==> src/rtl/gpio_pkg.sv <==
// Shared definitions for the GPIO APB master: FSM states and register map.
package gpio_pkg;

    // APB master phases.
    typedef enum logic [1:0] {
        StIdle   = 2'd0,
        StSetup  = 2'd1,
        StAccess = 2'd2
    } apb_state_e;

    // GPIO register file byte offsets.
    localparam logic [31:0] GpioDirOffset  = 32'h0000_0000;
    localparam logic [31:0] GpioValOffset  = 32'h0000_0004;
    localparam logic [31:0] GpioInvOffset  = 32'h0000_0008;
    localparam logic [31:0] GpioIntEnOffset = 32'h0000_000C;
    localparam logic [31:0] GpioIntTOffset = 32'h0000_0010;

    // Wait-state counter width: must be able to hold the value TIMEOUT itself.
    function automatic int unsigned cnt_width(int unsigned timeout);
        return (timeout < 2) ? 1 : $clog2(timeout + 1);
    endfunction

endpackage

==> src/rtl/rr_arbiter.sv <==
// Round-robin picker: searches upward from last+1 with wrap-around.
module rr_arbiter #(
    parameter int unsigned N_REQ = 2
) (
    input  logic [N_REQ-1:0]         req,
    input  logic [$clog2(N_REQ)-1:0] last,
    output logic [N_REQ-1:0]         grant,
    output logic [$clog2(N_REQ)-1:0] idx
);

    localparam int unsigned IdxW = $clog2(N_REQ);

    // First requester after 'last' wins; grant stays zero when nobody requests.
    always_comb begin
        logic [IdxW:0] cand;
        logic          found;
        grant = '0;
        idx   = '0;
        found = 1'b0;
        cand  = '0;
        for (int unsigned i = 1; i <= N_REQ; i++) begin
            cand = {1'b0, last} + (IdxW + 1)'(i);
            if (cand >= (IdxW + 1)'(N_REQ)) begin
                cand = cand - (IdxW + 1)'(N_REQ);
            end
            if (!found && req[cand[IdxW-1:0]]) begin
                found                  = 1'b1;
                grant[cand[IdxW-1:0]]  = 1'b1;
                idx                    = cand[IdxW-1:0];
            end
        end
    end

endmodule

==> src/rtl/gpio_apb_arbiter.sv <==
// Multi-requester APB master toward the GPIO register file, round-robin arbitrated,
// with an optional wait-state timeout that aborts a stuck transfer.
module gpio_apb_arbiter
    import gpio_pkg::*;
#(
    parameter int unsigned N_REQ   = 2,
    parameter int unsigned TIMEOUT = 16
) (
    input  logic                   PCLK,
    input  logic                   PRESET,
    input  logic [N_REQ-1:0]       req_i,
    input  logic [N_REQ-1:0]       we_i,
    input  logic [N_REQ-1:0][31:0] addr_i,
    input  logic [N_REQ-1:0][31:0] wdata_i,
    output logic [N_REQ-1:0]       gnt_o,
    output logic [N_REQ-1:0]       done_o,
    output logic                   err_o,
    output logic [31:0]            rdata_o,
    output logic [31:0]            PADDR,
    output logic [31:0]            PWDATA,
    output logic                   PWRITE,
    output logic                   PSEL,
    output logic                   PENABLE,
    input  logic [31:0]            PRDATA,
    input  logic                   PREADY
);

    localparam int unsigned IdxW = $clog2(N_REQ);
    localparam int unsigned CntW = cnt_width(TIMEOUT);

    apb_state_e      state_q;
    logic [IdxW-1:0] last_q;
    logic [IdxW-1:0] win_q;
    logic [CntW-1:0] cnt_q;

    logic [N_REQ-1:0] rr_grant;
    logic [IdxW-1:0]  rr_idx;
    logic             timeout_hit;
    logic [N_REQ-1:0] win_onehot;

    rr_arbiter #(
        .N_REQ(N_REQ)
    ) u_rr (
        .req  (req_i),
        .last (last_q),
        .grant(rr_grant),
        .idx  (rr_idx)
    );

    // Grants are only offered while the bus is free.
    assign gnt_o = (state_q == StIdle) ? rr_grant : '0;

    // This ACCESS cycle is the TIMEOUT-th one without PREADY.
    assign timeout_hit = (TIMEOUT != 0) && (cnt_q == CntW'(TIMEOUT - 1));

    assign win_onehot = {{(N_REQ - 1){1'b0}}, 1'b1} << win_q;

    // Transfer FSM; all APB and completion outputs are registered here.
    always_ff @(posedge PCLK) begin
        if (PRESET) begin
            state_q <= StIdle;
            last_q  <= IdxW'(N_REQ - 1);
            win_q   <= '0;
            cnt_q   <= '0;
            PADDR   <= '0;
            PWDATA  <= '0;
            PWRITE  <= 1'b0;
            PSEL    <= 1'b0;
            PENABLE <= 1'b0;
            done_o  <= '0;
            err_o   <= 1'b0;
            rdata_o <= '0;
        end else begin
            done_o <= '0;
            err_o  <= 1'b0;
            unique case (state_q)
                StIdle: begin
                    if (|req_i) begin
                        state_q <= StSetup;
                        last_q  <= rr_idx;
                        win_q   <= rr_idx;
                        // PADDR/PWDATA/PWRITE double as the latched request.
                        PADDR   <= addr_i[rr_idx];
                        PWDATA  <= wdata_i[rr_idx];
                        PWRITE  <= we_i[rr_idx];
                        PSEL    <= 1'b1;
                    end
                end
                StSetup: begin
                    state_q <= StAccess;
                    PENABLE <= 1'b1;
                    cnt_q   <= '0;
                end
                StAccess: begin
                    if (PREADY) begin
                        state_q <= StIdle;
                        PSEL    <= 1'b0;
                        PENABLE <= 1'b0;
                        PWRITE  <= 1'b0;
                        done_o  <= win_onehot;
                        if (!PWRITE) begin
                            rdata_o <= PRDATA;
                        end
                    end else begin
                        cnt_q <= cnt_q + CntW'(1);
                        if (timeout_hit) begin
                            state_q <= StIdle;
                            PSEL    <= 1'b0;
                            PENABLE <= 1'b0;
                            PWRITE  <= 1'b0;
                            done_o  <= win_onehot;
                            err_o   <= 1'b1;
                            rdata_o <= '0;
                        end
                    end
                end
                default: state_q <= StIdle;
            endcase
        end
    end

endmodule

==> config.mk <==
export PLATFORM = ihp-sg13g2
export DESIGN_NAME = gpio_apb_arbiter
export DESIGN_NICKNAME = d
export VERILOG_FILES = /design/src/rtl/gpio_pkg.sv /design/src/rtl/rr_arbiter.sv /design/src/rtl/gpio_apb_arbiter.sv
export SDC_FILE = /design/constraint.sdc
export NUM_CORES = 1
export LEC_CHECK = 0
export BUFFER_PORTS_ARGS = -buffer_cell sg13g2_buf_2
export CORE_ASPECT_RATIO = 1.4
export CORE_MARGIN = 20
export CORE_UTILIZATION = 26
export DETAILED_ROUTE_END_ITERATION = 10
export PLACE_DENSITY = 0.45
export REMOVE_ABC_BUFFERS = 1
export SLEW_MARGIN = 10
export SYNTH_ARGS = -nofsm -noshare
export SYNTH_HDL_FRONTEND = slang
export SYNTH_SLANG_ARGS = --single-unit
export TNS_END_PERCENT = 1
==> constraint.sdc <==
create_clock -name PCLK -period 2.2 [get_ports PCLK]
set_clock_uncertainty 0.05 [all_clocks]
set_input_delay 0.22 -clock PCLK [delete_from_list [all_inputs] [get_ports PCLK]]
set_output_delay 0.22 -clock PCLK [all_outputs]
set_load 0.01 [all_outputs]
==> qor.csv, run 1 <==
stage,metric,value,unit
sta,fmax,0.6839,GHz
placement,GPL Wtd Cong,0.6100,
sta,max-fanout violation count,1,
power,Flop pwr share,0.562,
power,Sw Share,0.1855,
grt,initial antenna violation count,0,
placement,DP HPWL,22680,µm
finish,fin util,0.3611,
clock_network,CTS tree,done,
finish,Area Overhead vs Synth,36.41,%
worst_setup_path,Setup crit end kind,flop,
sta,fin crit share,0.6646,
floorplan,Initial Util,0.2647,
worst_setup_path,Startpoint Class,flop,
floorplan,Die ar.,58340,µm²
power,power per cell area,372.3,nW/µm²
clock_network,Worst-Skew Late Latency,300,ps
worst_setup_path,CP Data Arrival Time,1590,ps
worst_setup_path,flop-to-flop setup slack,740,ps
power,leakage power,1648,nW
detailed_routing,Metal4 wire len,136,µm
sta,final setup fails,0,
placement,DP Cell Count,1012,
floorplan,Die Ht,277.9,µm
clock_network,CTS buffer count,17,
grt,GRT overflow,0,
synthesis,synthesized cell area,10510,µm²
clock_network,CTS H-Tree Depth,4,
sta,fin worst setup slack,737.9,ps
sta,fin crit period,1462,ps
sta,Final Hold Vio Count,0,
detailed_routing,routed vias,5045,
worst_setup_path,FF-to-FF path depth,7,
detailed_routing,Initial DRC Count,170,
synthesis,Mapped Avg Cell Area,17.09,µm²
finish,Register Area,5438,µm²
placement,dpl ws,651.1,ps
floorplan,io pins,271,
detailed_routing,DRC viols,0,
sta,worst-margin pin slew,353.6,ps
power,clock power share,0.314,
floorplan,core footprint,39710,µm²
synthesis,"FF+latch count, synth",111,
synthesis,"Top FF cell, synth",dfrbpq_1,
sta,RSZ-0062 raised after global routing,false,
synthesis,Cells after Synth,615,
worst_setup_path,worst-path maximum fanout,8,
worst_setup_path,R2R Path End,PADDR[8],
worst_setup_path,"Data required, critical path",2320,ps
grt,first-pass GRT wire length,39900,µm
detailed_routing,Metal2 WL,12830,µm
power,internal power,4.346,mW
detailed_routing,drt total wl,26810,µm
detailed_routing,Metal3 wire len,13850,µm
min_path,min-delay src,PRESET,
flow_run,max-cap violation count,0,
min_path,HP Class,input port to flop,
clock_network,post-CTS sizing,0,
detailed_routing,Wirelength per Cell,26.03,µm
min_path,"Endpoint, Worst Hold",cnt_q[4],
detailed_routing,antenna-violating nets left,0,
grt,vias in the first global route,5659,
placement,Port Buffers,270,
finish,share of cells above drive strength 1,0.2893,
synthesis,top cell type by total area after synthesis,dfrbpq_1,
min_path,hold path depth,2,
sta,relative slew slack,0.8590,
finish,fin nets,1198,
finish,Fillers,2661,
power,Gate power share,0.124,
grt,total track usage,0.06252,
outcome,failing checks,max-fanout violations,
finish,multi-input combinational cell area,3720,µm²
sta,setup_tns,0,ps
synthesis,sequential fraction of the synthesis area,0.5174,
clock_network,clk root buf,buf_8,
synthesis,area share of the largest cell type after synthesis,0.5174,
synthesis,"Distinct cells, synth",30,
clock_network,Post-CTS Setup Bufs,0,
power,Power Total,5.338,mW
power,Sw Pwr,0.9900,mW
floorplan,num tapcells,0,
finish,diode count,0,
worst_setup_path,CP startpoint,state_q[1],
worst_setup_path,RR Startpoint,state_q[1],
sta,Final Max Tran Viols,0,
clock_network,register clock-pin slew on the reported worst setup and hold paths,30,ps
floorplan,Rows,62,
clock_network,Max Root-Sink Buffers,2,
floorplan,Die Wd,209.9,µm
synthesis,Ys Warns,1,
grt,largest net degree at the start of global routing,17,
clock_network,Clock Sinks,111,
outcome,status,finished with violations,
detailed_routing,Detailed Routing Iterations Pass 1,4,
finish,fin cells,1030,
worst_setup_path,crit path kind,flop to flop,
synthesis,most area-consuming cells after synthesis,"dfrbpq_1, mux2_1, inv_1, a21oi_1, o21ai_1",
power,peak supply drop,4.601,mV
detailed_routing,DR vias/cell,4.898,
clock_network,Hold Buf Count CTS,0,
## kinds of logic after synthesis
group / Yosys count / share of synthesized area
buf+inv: 177 / 0.1281
other cells: 1 / 0.0006905
compound gates: 186 / 0.1752
flops: 111 / 0.5174
simple gates: 75 / 0.06646
mux: 65 / 0.1122
## state kept, by name, indices dropped and copies added, names as in the netlist, 2 cells and up
name	cells
PADDR	32
PWDATA	32
rdata_o	32
cnt_q	5
done_o	2
state_q	2
## cell type report
type / instances / area share
sequential: 111 / 0.3793
multi-input combinational: 326 / 0.2594
timing repair buffer: 328 / 0.2007
tie: 111 / 0.05619
clock buffer: 17 / 0.05227
inverter: 136 / 0.05176
clock inverter: 1 / 0.0003797
## placed cells by master (no fill, tap or decap), types with 2 or more instances in the layout
master / count
nor4_1: 4
o21ai_1: 72
tiehi: 111
nor2b_1: 3
a221oi_1: 2
nand2_1: 7
nor2_1: 7
nor3_1: 2
and2_1: 38
buf_1: 54
a21o_1: 36
inv_1: 136
nand2b_1: 3
dfrbpq_1: 111
buf_2: 274
nor2_2: 2
a21oi_1: 73
nand3b_1: 4
a21oi_2: 2
mux2_1: 65
buf_16: 16
## power by group through the flow
stage	registers (mW)	logic (mW)	clock network (mW)
global placement	3.03	0.674	0
floorplan	3.04	0.310	0
global route	3.02	0.743	1.80
CTS	3.00	0.675	1.73
finish	3.00	0.662	1.68
detailed placement	3.03	0.673	0
## metrics by stage
stage	hold slack (ps)	instance area, µm²
after CTS	41.44	14340
final	58.87	14340
after floorplan	199.4	10710
after global placement	231.0	13580
after global routing	28.29	14340
after detailed placement	233.5	13580
## worst max-delay path by stage
stage | cells after the start | slack [ps] | end
final | 7 | 740 | PADDR[8]
after global routing | 7 | 550 | PWDATA[21]
after CTS | 4 | 650 | gnt_o[1]
after detailed placement | 7 | 650 | rdata_o[14]
after global placement | 7 | 640 | PADDR[4]
after floorplan | 3 | 100 | PADDR[0]
## Yosys cell counts (2+ instances only)
master,count
a21o_1,36
a21oi_1,73
a21oi_2,2
a221oi_1,2
and2_1,38
buf_1,10
buf_2,14
buf_4,2
buf_8,14
dfrbpq_1,111
inv_1,135
mux2_1,65
nand2_1,7
nand2b_1,3
nand3b_1,4
nor2_1,7
nor2_2,2
nor2b_1,3
nor3_1,2
nor4_1,4
o21ai_1,72
## layer usage
| metal | GRT usage | vias up | part of all wire |
|---|---|---|---|
| Metal3 | 0.1147 | 24 | 0.52 |
| Metal4 | 0 | 0 | 0.0051 |
| Metal2 | 0.1370 | 2237 | 0.48 |
| Metal1 | - | 2784 | - |
| Metal5 | 0 | - | 0 |
## worst max-delay path, stage by stage, from the launching register on
cell and delay, ps:
dfrbpq_1 240, nor2_2 170, and2_1 210, buf_2 150, buf_1 160, buf_1 200, o21ai_1 90, a21oi_1 70
No activity file was read; power rests on OpenSTA's default activity.
==> inputs of run 2 (changes only) <==
--- a/config.mk
+++ b/config.mk
@@ -10,7 +10,7 @@
 export CORE_MARGIN = 20
 export CORE_UTILIZATION = 26
 export DETAILED_ROUTE_END_ITERATION = 10
-export PLACE_DENSITY = 0.45
+export PLACE_DENSITY = 0.47
 export REMOVE_ABC_BUFFERS = 1
 export SLEW_MARGIN = 10
 export SYNTH_ARGS = -nofsm -noshare
==> constraint.sdc (replaced) <==
create_clock -name PCLK -period 1.25 [get_ports PCLK]
set_clock_uncertainty 0.05 [all_clocks]
set_input_delay 0.125 -clock PCLK [delete_from_list [all_inputs] [get_ports PCLK]]
set_output_delay 0.125 -clock PCLK [all_outputs]
set_load 0.01 [all_outputs]
==> qor.csv, run 2 (synthesized netlist as in run 1, its figures left out) <==
stage,metric,value,unit
outcome,status,finished with violations,
outcome,failing checks,max-fanout violations,
floorplan,num tapcells,0,
power,peak supply drop,5.009,mV
grt,initial antenna violation count,0,
clock_network,clk root buf,buf_8,
finish,fin cells,1081,
finish,fin util,0.3849,
power,leakage power,1617,nW
clock_network,CTS H-Tree Depth,4,
detailed_routing,routed vias,5197,
grt,first-pass GRT wire length,41540,µm
sta,max-fanout violation count,1,
worst_setup_path,CP startpoint,state_q[0],
detailed_routing,Initial DRC Count,161,
worst_setup_path,Startpoint Class,flop,
min_path,min-delay src,wdata_i[43],
finish,most frequent cells in the layout,"buf_2, inv_1, tiehi",
floorplan,Die Wd,209.9,µm
grt,total track usage,0.06442,
detailed_routing,DR vias/cell,4.808,
worst_setup_path,"Largest delay share family, worst path",simple AND/OR/NAND/NOR gates,
min_path,HP Class,input port to flop,
detailed_routing,antenna-violating nets left,0,
detailed_routing,DRC viols,0,
clock_network,Max Root-Sink Buffers,2,
sta,fin crit share,0.9120,
finish,"most common cell after layout, fill and taps aside",buf_2,
finish,fin nets,1249,
worst_setup_path,worst-path maximum fanout,7,
grt,GRT overflow,0,
floorplan,io pins,271,
worst_setup_path,Critical Path Max Stage Delay,210,ps
finish,Fillers,2556,
worst_setup_path,"Data required, critical path",1080,ps
grt,vias in the first global route,5925,
clock_network,Clock Sinks,111,
sta,Final Max Tran Viols,0,
worst_setup_path,Buffers & Inverters on Critical Path,2,
floorplan,Rows,62,
sta,fin worst setup slack,110.1,ps
flow_run,max-cap violation count,0,
sta,WHS,31.35,ps
floorplan,Initial Util,0.2647,
sta,relative slew slack,0.8990,
power,Power Total,9.540,mW
worst_setup_path,"Slowest-stage cell, CP",dfrbpq_2,
clock_network,Worst-Skew Late Latency,300,ps
finish,Area Overhead vs Synth,45.42,%
placement,DP HPWL,23000,µm
clock_network,CTS buffer count,17,
placement,GPL Wtd Cong,0.6044,
clock_network,Post-CTS Setup Bufs,0,
finish,share of cells above drive strength 1,0.3099,
sta,fmax,0.8772,GHz
floorplan,Die ar.,58340,µm²
detailed_routing,Detailed Routing Iterations Pass 1,4,
worst_setup_path,crit path kind,flop to output pin,
sta,fin crit period,1140,ps
sta,worst-margin pin slew,253.3,ps
placement,DP Cell Count,1028,
worst_setup_path,CP Data Arrival Time,960,ps
grt,largest net degree at the start of global routing,17,
placement,Port Buffers,270,
placement,dpl ws,55.45,ps
floorplan,Die Ht,277.9,µm
power,power per cell area,624.2,nW/µm²
worst_setup_path,Setup crit end kind,output pin,
finish,biggest regs,"PADDR: 32 flops, PWDATA: 32 flops, rdata_o: 32 flops",
clock_network,register clock-pin slew on the reported worst setup and hold paths,30,ps
worst_setup_path,"most used cell, CP",nor2_2,
sta,RSZ-0062 raised after global routing,false,
worst_setup_path,RR Startpoint,last_q,
detailed_routing,Wirelength per Cell,25.47,µm
detailed_routing,drt total wl,27540,µm
floorplan,core footprint,39710,µm²
finish,diode count,0,
clock_network,CTS tree,done,
worst_setup_path,critical-path cell list,nor2_2 -> buf_4 -> nand2_1 -> nor2_2 -> buf_2,
sta,final setup fails,0,
sta,Final Hold Vio Count,0,
[run 2: final cells by class]
type                    instances  area [µm²]  share of cell area
flip-flops and latches        111        5441              0.3560
repair buffers                379        3818              0.2498
multi-input cells             326        3723              0.2436
tie cells                     111       805.6             0.05271
clock buffers                  17       749.3             0.04903
inverters                     136       742.1             0.04855
clock inverters                 1       5.443           0.0003561
[run 2: worst paths after layout]
check	end	slack, ps	cells past startpoint
max	gnt_o[0]	110	5
min	PWDATA[11]	30	4
max reg2reg	PWDATA[25]	120	5
min reg2reg	done_o[0]	240	1
[run 2: per-layer routing]
layer   vias to the layer above  global-route usage  wire length [µm]
Metal2                     2290              0.1476             14020
Metal1                     2893                   -                 -
Metal5                        -                   0                 0
Metal3                       14              0.1132             13480
Metal4                        0           0.0001529                38
[run 2: where the power goes]
part	switching (mW)	internal (mW)
combinational	0.633	0.699
sequential	0.104	5.17
clock	1.01	1.92
total	1.75	7.79
[run 2: through the flow]
stage	setup TNS [ps]	area [µm²]
after floorplan	-57110	10710
after detailed placement	0	13940
after CTS	0	15270
final	0	15280
after global placement	0	13940
after global routing	0	15280
[run 2: worst reg2reg max path: cells and delay by family, from the launching register on]
family	cells	stage delay, ps
buffers and inverters	2	380
muxes	1	220
DFF	1	190
AOI/OAI and AO/OA	2	170
[run 2: timing repair]
action	CTS	global route
endpoints found under the hold margin	35	0
gates resized for setup	2	4
hold buffers	35	0
setup endpoints to repair	1	8
pin swaps	0	2
==> inputs of run 3 (changes only) <==
--- a/config.mk
+++ b/config.mk
@@ -9,11 +9,13 @@
 export CORE_ASPECT_RATIO = 1.4
 export CORE_MARGIN = 20
 export CORE_UTILIZATION = 26
+export CTS_CLUSTER_DIAMETER = 200
 export DETAILED_ROUTE_END_ITERATION = 10
-export PLACE_DENSITY = 0.47
+export PLACE_DENSITY = 0.46
 export REMOVE_ABC_BUFFERS = 1
 export SLEW_MARGIN = 10
 export SYNTH_ARGS = -nofsm -noshare
 export SYNTH_HDL_FRONTEND = slang
+export SYNTH_HIERARCHICAL = 1
 export SYNTH_SLANG_ARGS = --single-unit
 export TNS_END_PERCENT = 1
==> qor.csv, run 3 <==
stage,metric,value,unit
outcome,status,finished with violations,
outcome,failing checks,max-fanout violations,
grt,initial antenna violation count,0,
sta,Final Hold Vio Count,0,
synthesis,largest family of logic cells by synthesized area,simple AND/OR/NAND/NOR gates,
finish,fin cells,1056,
worst_setup_path,flop-to-flop setup slack,130,ps
floorplan,Die ar.,59380,µm²
placement,Port Buffers,270,
sta,final setup fails,0,
clock_network,Worst-Skew Late Latency,300,ps
grt,total track usage,0.06500,
detailed_routing,Initial DRC Count,161,
worst_setup_path,R2R Path End,PADDR[6],
finish,"most common cell after layout, fill and taps aside",buf_2,
min_path,min-delay src,addr_i[48],
min_path,"Endpoint, Worst Hold",PADDR[16],
worst_setup_path,"Largest delay share family, worst path",buffers and inverters,
floorplan,io pins,271,
synthesis,top cell type by total area after synthesis,dfrbpq_1,
synthesis,mux share of post-synthesis cell area,0.1099,
clock_network,CTS buffer count,17,
finish,biggest regs,"PADDR: 32 flops, PWDATA: 32 flops, rdata_o: 32 flops",
finish,most frequent cells in the layout,"buf_2, nor2_1, tiehi",
finish,diode count,0,
synthesis,Cells after Synth,593,
synthesis,most frequent cell after synthesis,nor2_1,
sta,WHS,64.38,ps
synthesis,"FF+latch count, synth",111,
worst_setup_path,FF-to-FF path depth,7,
placement,DP Cell Count,1004,
detailed_routing,drt total wl,28990,µm
worst_setup_path,critical-path cell list,dlygate4sd3_1 -> buf_2 -> inv_1 -> nor3_2 -> buf_8 -> buf_8 -> buf_1 -> nand2_1 -> a21oi_1,
power,Power Total,9.745,mW
detailed_routing,Metal3 wire len,13890,µm
sta,worst-margin pin slew,234.2,ps
floorplan,Rows,62,
worst_setup_path,Buffers & Inverters on Critical Path,6,
floorplan,Die Ht,280.4,µm
detailed_routing,Wirelength per Cell,27.46,µm
placement,DP HPWL,23610,µm
grt,GRT overflow,0,
placement,DP Area,14170,µm²
flow_run,max-cap violation count,0,
worst_setup_path,"most used cell, CP",buf_8,
synthesis,Ys Warns,4,
synthesis,synthesized cell area,10740,µm²
worst_setup_path,Setup crit end kind,flop,
worst_setup_path,crit path kind,input port to flop,
worst_setup_path,"Slowest-stage cell, CP",dlygate4sd3_1,
synthesis,Mapped Avg Cell Area,18.10,µm²
grt,largest net degree at the start of global routing,17,
worst_setup_path,WP depth,9,
floorplan,core footprint,40160,µm²
worst_setup_path,"Data required, critical path",1370,ps
clock_network,CTS tree,done,
clock_network,Clock Sinks,111,
grt,vias in the first global route,5871,
floorplan,Die Wd,211.7,µm
sta,fin crit period,1142,ps
sta,fin crit share,0.9134,
detailed_routing,antenna-violating nets left,0,
synthesis,synth cell count leaders,"nor2_1, dfrbpq_1, mux2_1",
synthesis,"Distinct cells, synth",26,
finish,final non-filler cell area,15490,µm²
clock_network,clk root buf,buf_8,
min_path,HP Class,input port to flop,
synthesis,sequential fraction of the synthesis area,0.5065,
sta,relative slew slack,0.9066,
sta,setup_tns,0,ps
detailed_routing,DRC viols,0,
finish,fin util,0.3856,
power,power per cell area,629.3,nW/µm²
synthesis,simple-gate share of the synthesized area,0.2711,
min_path,hold path depth,4,
worst_setup_path,Critical Path Max Stage Delay,350,ps
detailed_routing,Metal2 WL,15040,µm
grt,first-pass GRT wire length,42610,µm
sta,Final Max Tran Viols,0,
clock_network,register clock-pin slew on the reported worst setup and hold paths,30,ps
power,leakage power,1631,nW
floorplan,num tapcells,0,
clock_network,Max Root-Sink Buffers,2,
finish,share of cells above drive strength 1,0.3428,
sta,fin worst setup slack,108.2,ps
detailed_routing,routed vias,5230,
worst_setup_path,RR Startpoint,state_q[1],
sta,max-fanout violation count,1,
floorplan,Initial Util,0.2673,
worst_setup_path,worst-path maximum fanout,8,
placement,dpl ws,8.601,ps
clock_network,CTS H-Tree Depth,4,
placement,GPL Wtd Cong,0.5772,
detailed_routing,Detailed Routing Iterations Pass 1,4,
finish,Area Overhead vs Synth,44.25,%
worst_setup_path,Startpoint Class,input port,
detailed_routing,highest routed layer,Metal4,
synthesis,area share of the largest cell type after synthesis,0.5065,
detailed_routing,Metal4 wire len,60,µm
detailed_routing,DR vias/cell,4.953,
worst_setup_path,CP Data Arrival Time,1260,ps
finish,fin nets,1224,
synthesis,XOR/XNOR Fraction of Synth Area,0,
power,peak supply drop,4.114,mV
sta,RSZ-0062 raised after global routing,false,
synthesis,"Top FF cell, synth",dfrbpq_1,
synthesis,most area-consuming cells after synthesis,"dfrbpq_1, mux2_1, nor2_1, nor3_2, nand3b_1",
synthesis,post-synthesis compound-gate area fraction,0.04546,
sta,fmax,0.8758,GHz
[run 3: changes by cell type in the layout (fill, tap and decap cells not counted), moves of 3 or more]
| cell | before | now |
|---|---|---|
| o21ai_1 | 72 | 7 |
| buf_2 | 293 | 280 |
| nor2b_1 | 3 | 6 |
| inv_1 | 136 | 6 |
| a21oi_1 | 73 | 43 |
| nor2_1 | 6 | 133 |
| nand3b_1 | 4 | 35 |
| a21o_1 | 36 | 2 |
| nor3_2 | 1 | 41 |
| and2_1 | 38 | 6 |
| nor3_1 | 2 | 28 |
| nand2_1 | 7 | 39 |
| buf_1 | 36 | 58 |
[run 3: where the power goes]
| group | switching, mW | total (mW) | internal [mW] |
|---|---|---|---|
| clock network | 1.08 | 3.00 | 1.92 |
| registers | 0.101 | 5.27 | 5.17 |
| logic | 0.714 | 1.48 | 0.764 |
| total | 1.89 | 9.75 | 7.85 |
[run 3: routing by layer]
| metal | track usage | vias to the layer above |
|---|---|---|
| Metal2 | 0.1528 | 2325 |
| Metal1 | - | 2897 |
| Metal5 | 0 | - |
| Metal4 | 0 | 0 |
| Metal3 | 0.1116 | 8 |
[run 3: timing repair]
action / in CTS / in global routing
pin swaps: 0 / 1
setup endpoints to repair: 7 / 40
hold buffers: 33 / 0
gates resized for setup: 4 / 2
setup buffers: 0 / 1
endpoints found under the hold margin: 33 / 0
[run 3: final cells by class]
cell class	count	area [µm²]
fillers	2578	24670
flip-flops and latches	111	5441
multi-input cells	423	4583
repair buffers	388	3874
tie cells	111	805.6
clock buffers	17	749.3
inverters	5	27.22
clock inverters	1	5.443
[run 3: cell families (layout without fill, tap and decap cells)]
group                  Yosys count  after routing
other                            1            111
and+or+nand+nor                305            305
buffers and inverters           58            411
muxes                           65             65
DFF                            111            111
AOI/OAI and AO/OA               53             53
[run 3: worst register-to-register path: stages (launching register included)]
cell      delay (ps)
dfrbpq_2         220
nor2_2           100
nor2b_2          170
buf_8            120
buf_2             80
buf_2            120
nor2_1            50
nor3_1            90
[run 3: worst max path at each step]
stage | startpoint | endpoint
after floorplan | last_q | PADDR[0]
after global placement | req_i[1] | PWDATA[19]
after detailed placement | state_q[1] | PADDR[6]
after CTS | state_q[1] | PWDATA[3]
after global routing | state_q[1] | PADDR[6]
final | PREADY | rdata_o[23]
